==> src/rtl/if_id_pipe.sv <==
// IF/ID pipeline register with a 1-entry skid buffer, flush/stall handling,
// a saturating consecutive-stall counter and a sticky fetch-protocol error flag.
module if_id_pipe #(
   parameter int                DATA_W    = 16,
   parameter logic [DATA_W-1:0] NOP_INSTR = DATA_W'(16'h0800),
   parameter int                CNT_W     = 4,
   parameter int                MAX_STALL = 12
) (
   input  logic              clk,
   input  logic              rst,
   input  logic [DATA_W-1:0] instr_in,
   input  logic [DATA_W-1:0] pc_plus2_in,
   input  logic              fetch_valid,
   input  logic              stall_decode,
   input  logic              flush_fetch,
   output logic [DATA_W-1:0] instr_out,
   output logic [DATA_W-1:0] pc_plus2_out,
   output logic              valid_out,
   output logic              fetch_stall,
   output logic [CNT_W-1:0]  stall_cnt,
   output logic              stall_timeout,
   output logic              protocol_err
);

   logic [DATA_W-1:0] r_instr;
   logic [DATA_W-1:0] r_pc;
   logic              r_valid;
   logic [DATA_W-1:0] r_skid_instr;
   logic [DATA_W-1:0] r_skid_pc;
   logic              r_skid_valid;
   logic [CNT_W-1:0]  r_stall_cnt;
   logic              r_err;

   logic              w_capture;
   logic              w_violation;
   logic [CNT_W-1:0]  w_cnt_sat;

   if (MAX_STALL > (2**CNT_W) - 1) begin : g_bad_max_stall
      $error("if_id_pipe: MAX_STALL exceeds the range of the stall counter");
   end

   // A fetch arriving while the skid is occupied is dropped; a flush excuses it.
   assign w_violation = fetch_valid & r_skid_valid & ~flush_fetch;
   assign w_capture   = fetch_valid & ~r_skid_valid;
   assign w_cnt_sat   = (r_stall_cnt == {CNT_W{1'b1}}) ? r_stall_cnt : r_stall_cnt + 1'b1;

   always_ff @(posedge clk or posedge rst) begin
      if (rst) begin
         r_instr      <= NOP_INSTR;
         r_pc         <= '0;
         r_valid      <= 1'b0;
         r_skid_instr <= '0;
         r_skid_pc    <= '0;
         r_skid_valid <= 1'b0;
         r_stall_cnt  <= '0;
         r_err        <= 1'b0;
      end else begin
         if (w_violation) begin
            r_err <= 1'b1;
         end

         if (flush_fetch) begin
            r_instr      <= NOP_INSTR;
            r_pc         <= '0;
            r_valid      <= 1'b0;
            r_skid_valid <= 1'b0;
            r_stall_cnt  <= '0;
         end else if (stall_decode) begin
            if (w_capture) begin
               r_skid_instr <= instr_in;
               r_skid_pc    <= pc_plus2_in;
               r_skid_valid <= 1'b1;
            end
            r_stall_cnt <= w_cnt_sat;
         end else begin
            // Skid drains before any newer fetch to preserve program order.
            if (r_skid_valid) begin
               r_instr      <= r_skid_instr;
               r_pc         <= r_skid_pc;
               r_valid      <= 1'b1;
               r_skid_valid <= 1'b0;
            end else if (fetch_valid) begin
               r_instr <= instr_in;
               r_pc    <= pc_plus2_in;
               r_valid <= 1'b1;
            end else begin
               r_instr <= NOP_INSTR;
               r_valid <= 1'b0;
            end
            r_stall_cnt <= '0;
         end
      end
   end

   assign instr_out     = r_instr;
   assign pc_plus2_out  = r_pc;
   assign valid_out     = r_valid;
   assign fetch_stall   = r_skid_valid;
   assign stall_cnt     = r_stall_cnt;
   assign stall_timeout = (r_stall_cnt >= CNT_W'(MAX_STALL));
   assign protocol_err  = r_err;

endmodule

==> config.mk <==
export PLATFORM = ihp-sg13g2
export DESIGN_NAME = if_id_pipe
export DESIGN_NICKNAME = d
export VERILOG_FILES = /design/src/rtl/if_id_pipe.sv
export SDC_FILE = /design/constraint.sdc
export NUM_CORES = 1
export LEC_CHECK = 0
export ABC_AREA = 0
export BUFFER_PORTS_ARGS = -buffer_cell sg13g2_buf_2
export CAP_MARGIN = 0
export CORE_AREA = 22 22 152 155
export CTS_CLUSTER_DIAMETER = 80
export CTS_CLUSTER_SIZE = 7
export DETAILED_ROUTE_END_ITERATION = 10
export DIE_AREA = 0 0 174 177
export MAX_ROUTING_LAYER = Metal4
export PLACE_DENSITY = 0.65
export SLEW_MARGIN = 5
export SYNTH_ARGS = -nofsm -noshare
export SYNTH_HDL_FRONTEND = slang
export SYNTH_SLANG_ARGS = --single-unit
export TNS_END_PERCENT = 100
==> constraint.sdc <==
create_clock -name clk -period 1.9 [get_ports clk]
set_clock_uncertainty 0.15 [all_clocks]
set_input_delay 0.38 -clock clk [delete_from_list [all_inputs] [get_ports clk]]
set_output_delay 0.38 -clock clk [all_outputs]
set_load 0.05 [all_outputs]
-- Word-level counts from Yosys, hierarchy flattened
Index checks and enable logic that the tools add are counted.
- bitwise logic cells: 5
- reductions and logical operators: 3
- mux-type cells: 18
- divide/modulo/power cells: 0
- $add $sub $neg: 1
- shift-type cells: 0
- equal/unequal tests: 4
- $mul: 0
- $lt $le $gt $ge: 1
- operators with widths (operator ; count):
    $mux W16 ; 8
    $mux W4 ; 3
    $mux W1 ; 7
    $add A4 B1 Y4 const B ; 1
    $eq A4 B4 Y1 const B ; 1
    $ge A4 B4 Y1 const B ; 1
    $and A1 B1 Y1 ; 3
    $ne A3 B1 Y1 const B ; 1
    $ne A3 B3 Y1 const B ; 1
    $reduce_and A3 Y1 ; 1
    $reduce_bool A3 Y1 ; 1
    $ne A2 B1 Y1 const B ; 1
    $not A1 Y1 ; 2
    $reduce_and A2 Y1 ; 1
- bits in latches: 0
- ROM bits: 0
- bits of input ports: 37
- RAM bits: 0
- memories kept: 0
- register bits: 71

-- Longest topological paths before layout
Gate-level depths: netlist of the first run.
- word-level depth: 5
- gate-level depth with buffers: 6
- gate-level depth less buffers: 3

-- Worst setup path after synthesis of the first run
Ideal clock, no wire load.
- path type: register to register
- from: register r_skid_valid (netlist: fetch_stall)
- to: register r_pc[0] (netlist: pc_plus2_out[0])
- slack: 0.692 ns
- setup time: 0.127 ns
- arrival: 0.932 ns
- period minus slack after synthesis: 1.208 ns
- path buffers: 3
- required time: 1.623 ns
- cell stages (with the launch flop): 7
- path through: dfrbpq_1 buf_8 or2_1 buf_2 buf_2 nand4_1 o21ai_1
- longest elaborated chain between the ends: 3
- elaborated cells between the ends (all ways): 5
- those cells by class: mux (3); reduce/logical (2)
- ends and longest elaborated chain (what ; line ; text):
    start: declaration ; 30 ; logic r_skid_valid;
    start signal: assignment ; 54 ; r_skid_valid <= 1'b0;
    start signal: assignment ; 66 ; r_skid_valid <= 1'b0;
    start signal: assignment ; 72 ; r_skid_valid <= 1'b1;
    $mux W16 ; 77 ; if (r_skid_valid) begin
    $mux W16 ; 68 ; end else if (stall_decode) begin
    $mux W16 ; 62 ; if (flush_fetch) begin
    end signal: assignment ; 79 ; r_pc <= r_skid_pc;
    end signal: assignment ; 84 ; r_pc <= pc_plus2_in;
    end: declaration ; 26 ; logic [DATA_W-1:0] r_pc;
Parallel ways exist; a longest one is shown, timed or not. The select of a mux whose other input is x is not followed.
A chain may end at the register's enable or synchronous reset.

-- Final worst setup path of the first run
- from: register r_skid_valid (netlist: fetch_stall)
- to: output port fetch_stall
- RTL lines (what ; line ; text):
    end: declaration ; 19 ; output logic fetch_stall,
No word-level cell between the ends.

==> results of run 1 <==
## final timing paths
path	from	endpoint	slack, ns	depth (start not counted)
worst max-delay path	fetch_stall$_DFFE_PP0P_	fetch_stall	0.41	2
worst min-delay path	instr_in[3]	instr_out[3]$_DFFE_PP0P_	0.08	3
worst max register to register	fetch_stall$_DFFE_PP0P_	pc_plus2_out[6]$_DFFE_PP0P_	0.61	5
worst min register to register	pc_plus2_out[1]$_DFFE_PP0P_	pc_plus2_out[1]$_DFFE_PP0P_	0.15	2
max in group asynchronous	rst	pc_plus2_out[9]$_DFFE_PP0P_	0.93	4
min in group asynchronous	rst	r_skid_pc[3]$_DFFE_PP0P_	0.16	2
## layout by cell type, fill, tap and decap left out
cell type	count
buf_1	42
dfrbpq_1	71
o21ai_1	17
a21oi_1	19
nor2_1	4
nand2_1	3
a21o_1	2
nor3_1	4
inv_1	47
a22oi_1	16
buf_2	76
inv_2	1
or2_1	1
mux2_1	48
and2_1	1
nor2b_2	3
buf_8	16
nand4_1	16
nand3_1	17
nand2_2	1
buf_4	1
## routing by layer
metal	part of all wire	wire length (µm)	GRT usage	vias up
Metal1	-	-	-	1289
Metal2	0.56	6520	0.141	1124
Metal3	0.43	4990	0.0791	36
Metal4	0.012	141	0	0
Metal5	0	0	-	-
## flip-flops by register name (all words and copies together) (netlist names)
register	count
fetch_stall	1
instr_out	16
pc_plus2_out	16
protocol_err	1
r_skid_instr	16
r_skid_pc	16
stall_cnt	4
valid_out	1
## synthesized netlist by cell type
cell,count
buf_2,6
nor2_1,4
a22oi_1,16
a21o_1,2
nor2b_2,3
o21ai_1,17
inv_1,39
dfrbpq_1,71
buf_1,7
and2_1,1
nand3_1,17
nand2_2,1
buf_4,3
nor3_1,4
nand4_1,16
buf_8,4
a21oi_1,19
mux2_1,48
or2_1,1
nand2_1,3
## area by class of cell
type                            instances  area, µm²  share of cell area
Inverter                               39        214              0.0306
Clock buffer                           17        392              0.0559
Clock inverter                          9       49.0             0.00699
Sequential cell                        71       3480               0.496
Timing Repair Buffer                  118        994               0.142
Multi-Input combinational cell        152       1880               0.268
## cell families (layout without fill, tap and decap cells)
kind of cell	after synthesis	in the layout	synth area share
muxes	48	48	0.150
DFF	71	71	0.598
and+or+nand+nor	50	50	0.0830
AOI/OAI and AO/OA	54	54	0.0904
buffers and inverters	59	183	0.0783
## power groups by stage
stage	registers, W	clock network [W]	logic [W]
final	0.00232	0.00106	0.000406
after global routing	0.00233	0.00114	0.000442
after CTS	0.00232	0.00108	0.000412
after detailed placement	0.00234	0	0.000409
after global placement	0.00233	0	0.000404
after floorplan	0.00240	0	0.000202
## metrics by stage
stage / util / total power, W / hold WS, ns
final: 0.409 / 0.00379 / 0.0840
after global routing: 0.409 / 0.00391 / 0.0695
after CTS: 0.409 / 0.00381 / 0.0717
after detailed placement: 0.383 / 0.00275 / 0.137
after global placement: 0.383 / 0.00274 / 0.138
after floorplan: - / 0.00261 / 0.149
## worst max-delay path, cell delays in order (launching register included)
cell	delay [ns]
dfrbpq_1	0.22
buf_1	0.20
buf_2	0.20
==> impl_metrics.yaml, run 1 <==
setup_path:
  cp_data_arrival_time_ns: 0.96
  worst_setup_path_start_kind: "flip-flop"
  endpoint_kind: "output port"
  path_max_fanout: 7
  cp.required_ns: 1.37
  critical_path_class: "flip-flop to output port"
placed_design:
  io_buffers: 76
  gp_congestion: 0.619
  dp_slack_ns: 0.406
  hpwl_mm: 9.29
  dp_cells: 380
  place_area_mm2: 0.00657
global_route:
  grt_max_degree: 17
  grt_overflow: 0
  grt_usage: 0.0739
  grt_pass1_vias: 2707
  antenna_found_initial: 0
  grt_pass1_wl_mm: 18.0
timing:
  worstMarginPinSlew_ns: 0.407
  setup_slack_ns: 0.406
  slew_viol_final: 0
  fin_crit_sh: 0.786
  setup-tns-final_ns: 0
  min_period_ns: 1.49
  drv_fanout: 1
  setup_viol: 0
  fmax_ghz: 0.670
  hold_violations: 0
  relSlewSlack: 0.838
  rsz0062_at_grt: "false"
clock_network:
  cts_buffers: 17
  clockRootBuffer: "buf_4"
  clock_latency_ns: 0.34
  cts_max_level: 4
  cts_buffer_depth: 2
  cts_tree: "built"
  clock_sinks: 71
  postCtsHoldBufs: 0
  clkTransAtPathRegs_ns: 0.03
  postCtsResizedCells: 0
  cts_setup_buffers: 0
synthesis:
  syn_area_per_cell_um2: 20.6
  synth_top_area_cell: "dfrbpq_1"
  syn_inst: 282
  yosysWarnings: 1
  syn-cell-area_mm2: 0.00581
  synthTopCellsByArea: "dfrbpq_1 60%, mux2_1 15%, inv_1 3.7%"
  ys_types: 20
  ys_ff_latch: 71
  syn_nets: 319
  synth_top_area_frac: 0.598
  ys_seq_area_frac: 0.598
power:
  switching_share: 0.188
  power.leakage_nw: 672
  p_per_area_mw_per_mm2: 540
  p_comb_frac: 0.107
  internal_power_w: 0.00307
  p_sw_w: 0.000712
  irDropWorstVdd_mv: 13.7
  pwr-share-seq: 0.612
  clock_power_share: 0.281
floorplanning:
  dieArea_mm2: 0.0308
  num_tap_cells: 0
  coreArea_mm2: 0.0171
  ios: 77
  initial_utilization: 0.339
  die_h_um: 177
  die_w_um: 174
  rows: 35
routing:
  via_count: 2449
  drt-initial-drc-count: 111
  dr.pass1.iters: 4
  drc_errors: 0
  postRouteAntennaNets: 0
  routed_wl_mm: 11.6
  wl_per_cell_um: 28.7
  via_per_inst: 6.03
layout:
  fin_cells: 406
  num-nets-final: 436
  fillCellCount: 1063
  drive_gt1_frac: 0.241
  area.growth.synth_to_final_pct: 20.5
  final_area_mm2: 0.00701
  diodes: 0
run:
  drv_cap: 0
status:
  violations: "max-fanout violations"
  status: "complete, but fails checks"
hold_path:
  hp-class: "input pin to flip-flop"
Note: power is estimated with default switching activity, not from simulation.
==> run 2, diff against run 1 <==
==> constraint.sdc (replaced) <==
create_clock -name clk -period 1.2 [get_ports clk]
set_clock_uncertainty 0.15 [all_clocks]
set_input_delay 0.24 -clock clk [delete_from_list [all_inputs] [get_ports clk]]
set_output_delay 0.24 -clock clk [all_outputs]
set_load 0.05 [all_outputs]
==> impl_metrics.yaml, run 2 (synthesis gave the netlist of run 1 again) <==
global_route:
  antenna_found_initial: 0
  grt_pass1_wl_mm: 19.3
  grt_usage: 0.0783
  grt_pass1_vias: 2811
  grt_overflow: 0
  grt_max_degree: 17
power:
  pwr-share-seq: 0.594
  internal_power_w: 0.00502
  irDropWorstVdd_mv: 7.06
  finalPower_w: 0.00618
  clock_power_share: 0.283
  p_per_area_mw_per_mm2: 782
  switching_share: 0.187
  power.leakage_nw: 634
  p_comb_frac: 0.123
  p_sw_w: 0.00116
setup_path:
  path_max_fanout: 6
  endpoint_kind: "flip-flop"
  regToRegStartpoint: "fetch_stall$_DFFE_PP0P_"
  cp.required_ns: 1.26
  cp_data_arrival_time_ns: 1.23
  critical_path_class: "input pin to flip-flop"
  crit_chain: "dlygate4sd3_1 > buf_2 > nor2b_2 > buf_1 > buf_1 > a21oi_1 > a22oi_1"
  critPathBufInv: 4
  worst_setup_path_start_kind: "input pin"
  crit_start: "flush_fetch"
  cpLargestDelayFamily: "buffers and inverters"
  cp_slowest_cell: "dlygate4sd3_1"
  crit_top_cell: "buf_1"
  cpPeakStageDelay_ns: 0.38
placed_design:
  io_buffers: 76
  hpwl_mm: 9.38
  place_area_mm2: 0.00675
  gp_congestion: 0.652
layout:
  final_common_cell: "buf_2"
  drive_gt1_frac: 0.295
  diodes: 0
  num-nets-final: 479
  layout_common_cells: "93 x buf_2, 68 x dfrbpq_1, 48 x mux2_1"
  fillCellCount: 1017
  final_area_mm2: 0.00790
  area.growth.synth_to_final_pct: 35.9
  fin_util: 0.461
timing:
  fin_crit_sh: 0.980
  fmax_ghz: 0.851
  min_period_ns: 1.18
  hold_violations: 0
  setup-tns-final_ns: 0
  relSlewSlack: 0.904
  setup_viol: 0
  rsz0062_at_grt: "false"
  worstMarginPinSlew_ns: 0.242
  drv_fanout: 1
  holdWs_ns: 0.0752
  slew_viol_final: 0
floorplanning:
  num_tap_cells: 0
  ios: 77
  die_h_um: 177
  die_w_um: 174
  rows: 35
  initial_utilization: 0.339
  coreArea_mm2: 0.0171
  dieArea_mm2: 0.0308
clock_network:
  cts_tree: "built"
  clock_latency_ns: 0.33
  cts_buffers: 17
  cts_max_level: 4
  clock_sinks: 71
  clkTransAtPathRegs_ns: 0.03
  cts_buffer_depth: 2
  clockRootBuffer: "buf_4"
routing:
  postRouteAntennaNets: 0
  drc_errors: 0
  routed_wl_mm: 12.4
  dr.pass1.iters: 4
  drt-initial-drc-count: 91
  via_per_inst: 5.75
  via_count: 2614
  metal3WireLength_mm: 4.96
  drt-metal2-wl_mm: 7.28
  wl_per_cell_um: 27.2
  dr_wl_metal4_um: 112
hold_path:
  hp-class: "input pin to flip-flop"
  hp-start: "fetch_valid"
status:
  status: "complete, but fails checks"
  violations: "max-fanout violations"
run:
  drv_cap: 0
## run 2: cell types whose count changed in the layout (fill, tap and decap cells not counted), moves of 2 or more
cell and delta:
buf_8 +8, buf_2 +17, buf_1 -17, dfrbpq_2 +3, dlygate4sd3_1 +36, buf_4 +5, dfrbpq_1 -3, inv_1 -2
## run 2: layout make-up
class | count | area (µm²) | area share
inverter | 39 | 221 | 0.0280
sequential | 71 | 3480 | 0.441
clock inverter | 9 | 49.0 | 0.00620
clock buffer | 23 | 435 | 0.0551
multi-input combinational | 152 | 1880 | 0.238
timing repair buffer | 161 | 1830 | 0.232
## run 2: repair_timing
| action | CTS | global route |
|---|---|---|
| gates resized for setup | 7 | 9 |
| endpoints found under the setup margin | 2 | 30 |
| endpoints found under the hold margin | 52 | 0 |
| hold buffers | 36 | 0 |
| pin swaps | 0 | 1 |
| setup buffers | 1 | 1 |
| gates cloned | 0 | 0 |
## run 2: power groups by stage
| stage | sequential [W] | clock, W | combinational (W) |
|---|---|---|---|
| after floorplan | 0.00381 | 0 | 0.000321 |
| after global placement | 0.00370 | 0 | 0.000669 |
| after detailed placement | 0.00370 | 0 | 0.000679 |
| after CTS | 0.00367 | 0.00178 | 0.000762 |
| after global routing | 0.00369 | 0.00187 | 0.000822 |
| final | 0.00367 | 0.00175 | 0.000759 |
## run 2: final timing paths
check,to,slack (ns),cells after the start
min in group asynchronous,r_skid_pc[4]$_DFFE_PP0P_,0.36,3
max in group asynchronous,pc_plus2_out[9]$_DFFE_PP0P_,0.20,5
hold reg to reg,protocol_err$_DFFE_PP0P_,0.15,1
setup / recovery,instr_out[11]$_DFFE_PP1P_,0.02,7
hold / removal,fetch_stall$_DFFE_PP0P_,0.08,4
setup reg to reg,instr_out[7]$_DFFE_PP0P_,0.10,5
## run 2: metrics by stage
stage	std cells	setup WS [ns]
after floorplan	282	0.0994
after global placement	385	0.0610
after detailed placement	385	0.0256
after CTS	454	0.000273
after global routing	455	0.000842
final	455	0.0246
## run 2: routing by layer
layer,track usage,vias up,part of all wire
Metal4,0,0,0.0091
Metal2,0.156,1216,0.59
Metal1,-,1373,-
Metal5,-,-,0
Metal3,0.0788,25,0.40
## run 2: worst register-to-register path, delay by kind of cell (launching register included)
| kind | cells | stage delay [ns] |
|---|---|---|
| buffers and inverters | 2 | 0.27 |
| AND/OR/NAND/NOR | 1 | 0.20 |
| flip-flops | 1 | 0.19 |
| AO/OA/AOI/OAI | 2 | 0.15 |
==> run 3, diff against run 2 <==
--- a/config.mk
+++ b/config.mk
@@ -6,7 +6,7 @@
 export NUM_CORES = 1
 export LEC_CHECK = 0
 export ABC_AREA = 0
-export BUFFER_PORTS_ARGS = -buffer_cell sg13g2_buf_2
+export BUFFER_PORTS_ARGS = -buffer_cell sg13g2_buf_4
 export CAP_MARGIN = 0
 export CORE_AREA = 22 22 152 155
 export CTS_CLUSTER_DIAMETER = 80
==> constraint.sdc (replaced) <==
create_clock -name clk -period 0.95 [get_ports clk]
set_clock_uncertainty 0.15 [all_clocks]
set_input_delay 0.19 -clock clk [delete_from_list [all_inputs] [get_ports clk]]
set_output_delay 0.19 -clock clk [all_outputs]
set_load 0.05 [all_outputs]
==> impl_metrics.yaml, run 3 (synthesis gave the netlist of run 1 again) <==
status:
  status: "complete, but fails checks"
  violations: "max-fanout violations, negative setup slack"
setup_path:
  cp_data_arrival_time_ns: 0.74
  crit_chain: "and2_2 > buf_8"
  endpoint_kind: "output port"
  cp.required_ns: 0.61
  worst_setup_path_start_kind: "flip-flop"
  critPathBufInv: 1
  critical_path_class: "flip-flop to output port"
  regToRegStartpoint: "fetch_stall$_DFFE_PP0P_"
  cp_slowest_cell: "dfrbpq_2"
  crit_start: "stall_cnt[2]$_DFFE_PP0P_"
  cpPeakStageDelay_ns: 0.19
  cpLargestDelayFamily: "flip-flops"
  path_max_fanout: 2
routing:
  metal3WireLength_mm: 5.62
  drc_errors: 0
  dr_wl_metal4_um: 203
  routed_wl_mm: 13.1
  via_per_inst: 5.50
  drt-initial-drc-count: 116
  dr.pass1.iters: 4
  drt-metal2-wl_mm: 7.30
  postRouteAntennaNets: 0
  via_count: 2828
  wl_per_cell_um: 25.5
global_route:
  grt_max_degree: 17
  antenna_found_initial: 0
  grt_pass1_vias: 3054
  grt_overflow: 0
  grt_pass1_wl_mm: 20.5
  grt_usage: 0.0830
floorplanning:
  num_tap_cells: 0
  coreArea_mm2: 0.0171
  rows: 35
  ios: 77
  die_w_um: 174
  die_h_um: 177
  initial_utilization: 0.339
  dieArea_mm2: 0.0308
placed_design:
  dp_cells: 399
  gp_congestion: 0.654
  io_buffers: 76
  dp_slack_ns: -0.162
  hpwl_mm: 9.38
run:
  drv_cap: 0
layout:
  diodes: 0
  fillCellCount: 855
  final_common_cell: "buf_8"
  num-nets-final: 538
  drive_gt1_frac: 0.366
  area.growth.synth_to_final_pct: 67.7
  fin_cells: 514
  layout_common_cells: "80 x buf_8, 69 x buf_1, 48 x mux2_1"
clock_network:
  cts_buffers: 17
  clock_sinks: 71
  clock_latency_ns: 0.34
  cts_buffer_depth: 2
  clkTransAtPathRegs_ns: 0.03
  cts_max_level: 4
  cts_tree: "built"
  clockRootBuffer: "buf_4"
timing:
  slew_viol_final: 0
  rsz0062_at_grt: "true"
  fmax_ghz: 0.930
  relSlewSlack: 0.923
  drv_fanout: 1
  hold_violations: 0
  fin_crit_sh: 1.13
  min_period_ns: 1.08
  setup_slack_ns: -0.125
  worstMarginPinSlew_ns: 0.194
  setup_viol: 102
  holdWs_ns: 0.0532
hold_path:
  hp-start: "stall_decode"
  hp-class: "input pin to flip-flop"
power:
  power.leakage_nw: 579
  p_per_area_mw_per_mm2: 848
  irDropWorstVdd_mv: 7.92
  finalPower_w: 0.00827
-- run 3: cell types whose count changed in the layout (fill, tap and decap cells not counted), moves of 32 or more --
cell	previous run	this run
buf_1	25	69
dfrbpq_2	3	37
dfrbpq_1	68	34
buf_4	6	38
buf_8	24	80
buf_2	93	12
-- run 3: tightest hold or removal path: cells and delay by family --
kind / cells / cell delay, ns
simple gates: 1 / 0.06
compound gates: 1 / 0.08
buf+inv: 2 / 0.18
-- run 3: cell type report --
class | count | area [µm²] | area share
Sequential cell | 71 | 3550 | 0.364
Clock inverter | 9 | 49.0 | 0.00503
Multi-Input combinational cell | 152 | 1910 | 0.195
Clock buffer | 23 | 435 | 0.0447
Inverter | 39 | 220 | 0.0225
Timing Repair Buffer | 220 | 3590 | 0.369
-- run 3: report_power, final --
part | total (W) | switching, W | internal [W]
logic | 0.00135 | 0.000542 | 0.000804
clock network | 0.00224 | 0.000869 | 0.00137
registers | 0.00468 | 0.000145 | 0.00454
total | 0.00827 | 0.00156 | 0.00671
-- run 3: stage by stage --
step / setup TNS, ns / area, µm² / util
3_5_place_dp: -8.44 / 7510 / 0.438
6_report: -4.67 / 9750 / 0.568
4_1_cts: -5.55 / 9510 / 0.555
5_1_grt: -9.33 / 9750 / 0.568
3_3_place_gp: -7.28 / 7510 / 0.438
2_1_floorplan: -5.31 / 5890 / -
-- run 3: path summary, 6_finish.rpt --
| kind | slack [ns] | end | depth (start not counted) |
|---|---|---|---|
| min in group asynchronous | 0.33 | instr_out[11]$_DFFE_PP1P_ | 3 |
| max in group asynchronous | 0.07 | instr_out[9]$_DFFE_PP0P_ | 4 |
| worst min register to register | 0.14 | stall_cnt[0]$_DFFE_PP0P_ | 1 |
| worst min-delay path | 0.05 | valid_out$_DFFE_PP0P_ | 4 |
| worst max register to register | -0.10 | r_skid_pc[4]$_DFFE_PP0P_ | 6 |
| worst max-delay path | -0.13 | stall_timeout | 2 |
-- run 3: what timing repair did --
action,CTS,global route
hold buffers,35,0
setup endpoints to repair,101,105
pin swaps,14,35
resized for setup,96,13
hold endpoints to repair,65,0
setup buffers,38,12
-- run 3: layer usage --
layer	up-vias	part of all wire	track usage
Metal1	1501	-	-
Metal2	1295	0.56	0.153
Metal3	32	0.43	0.0925
Metal4	0	0.015	0
Metal5	-	0	-
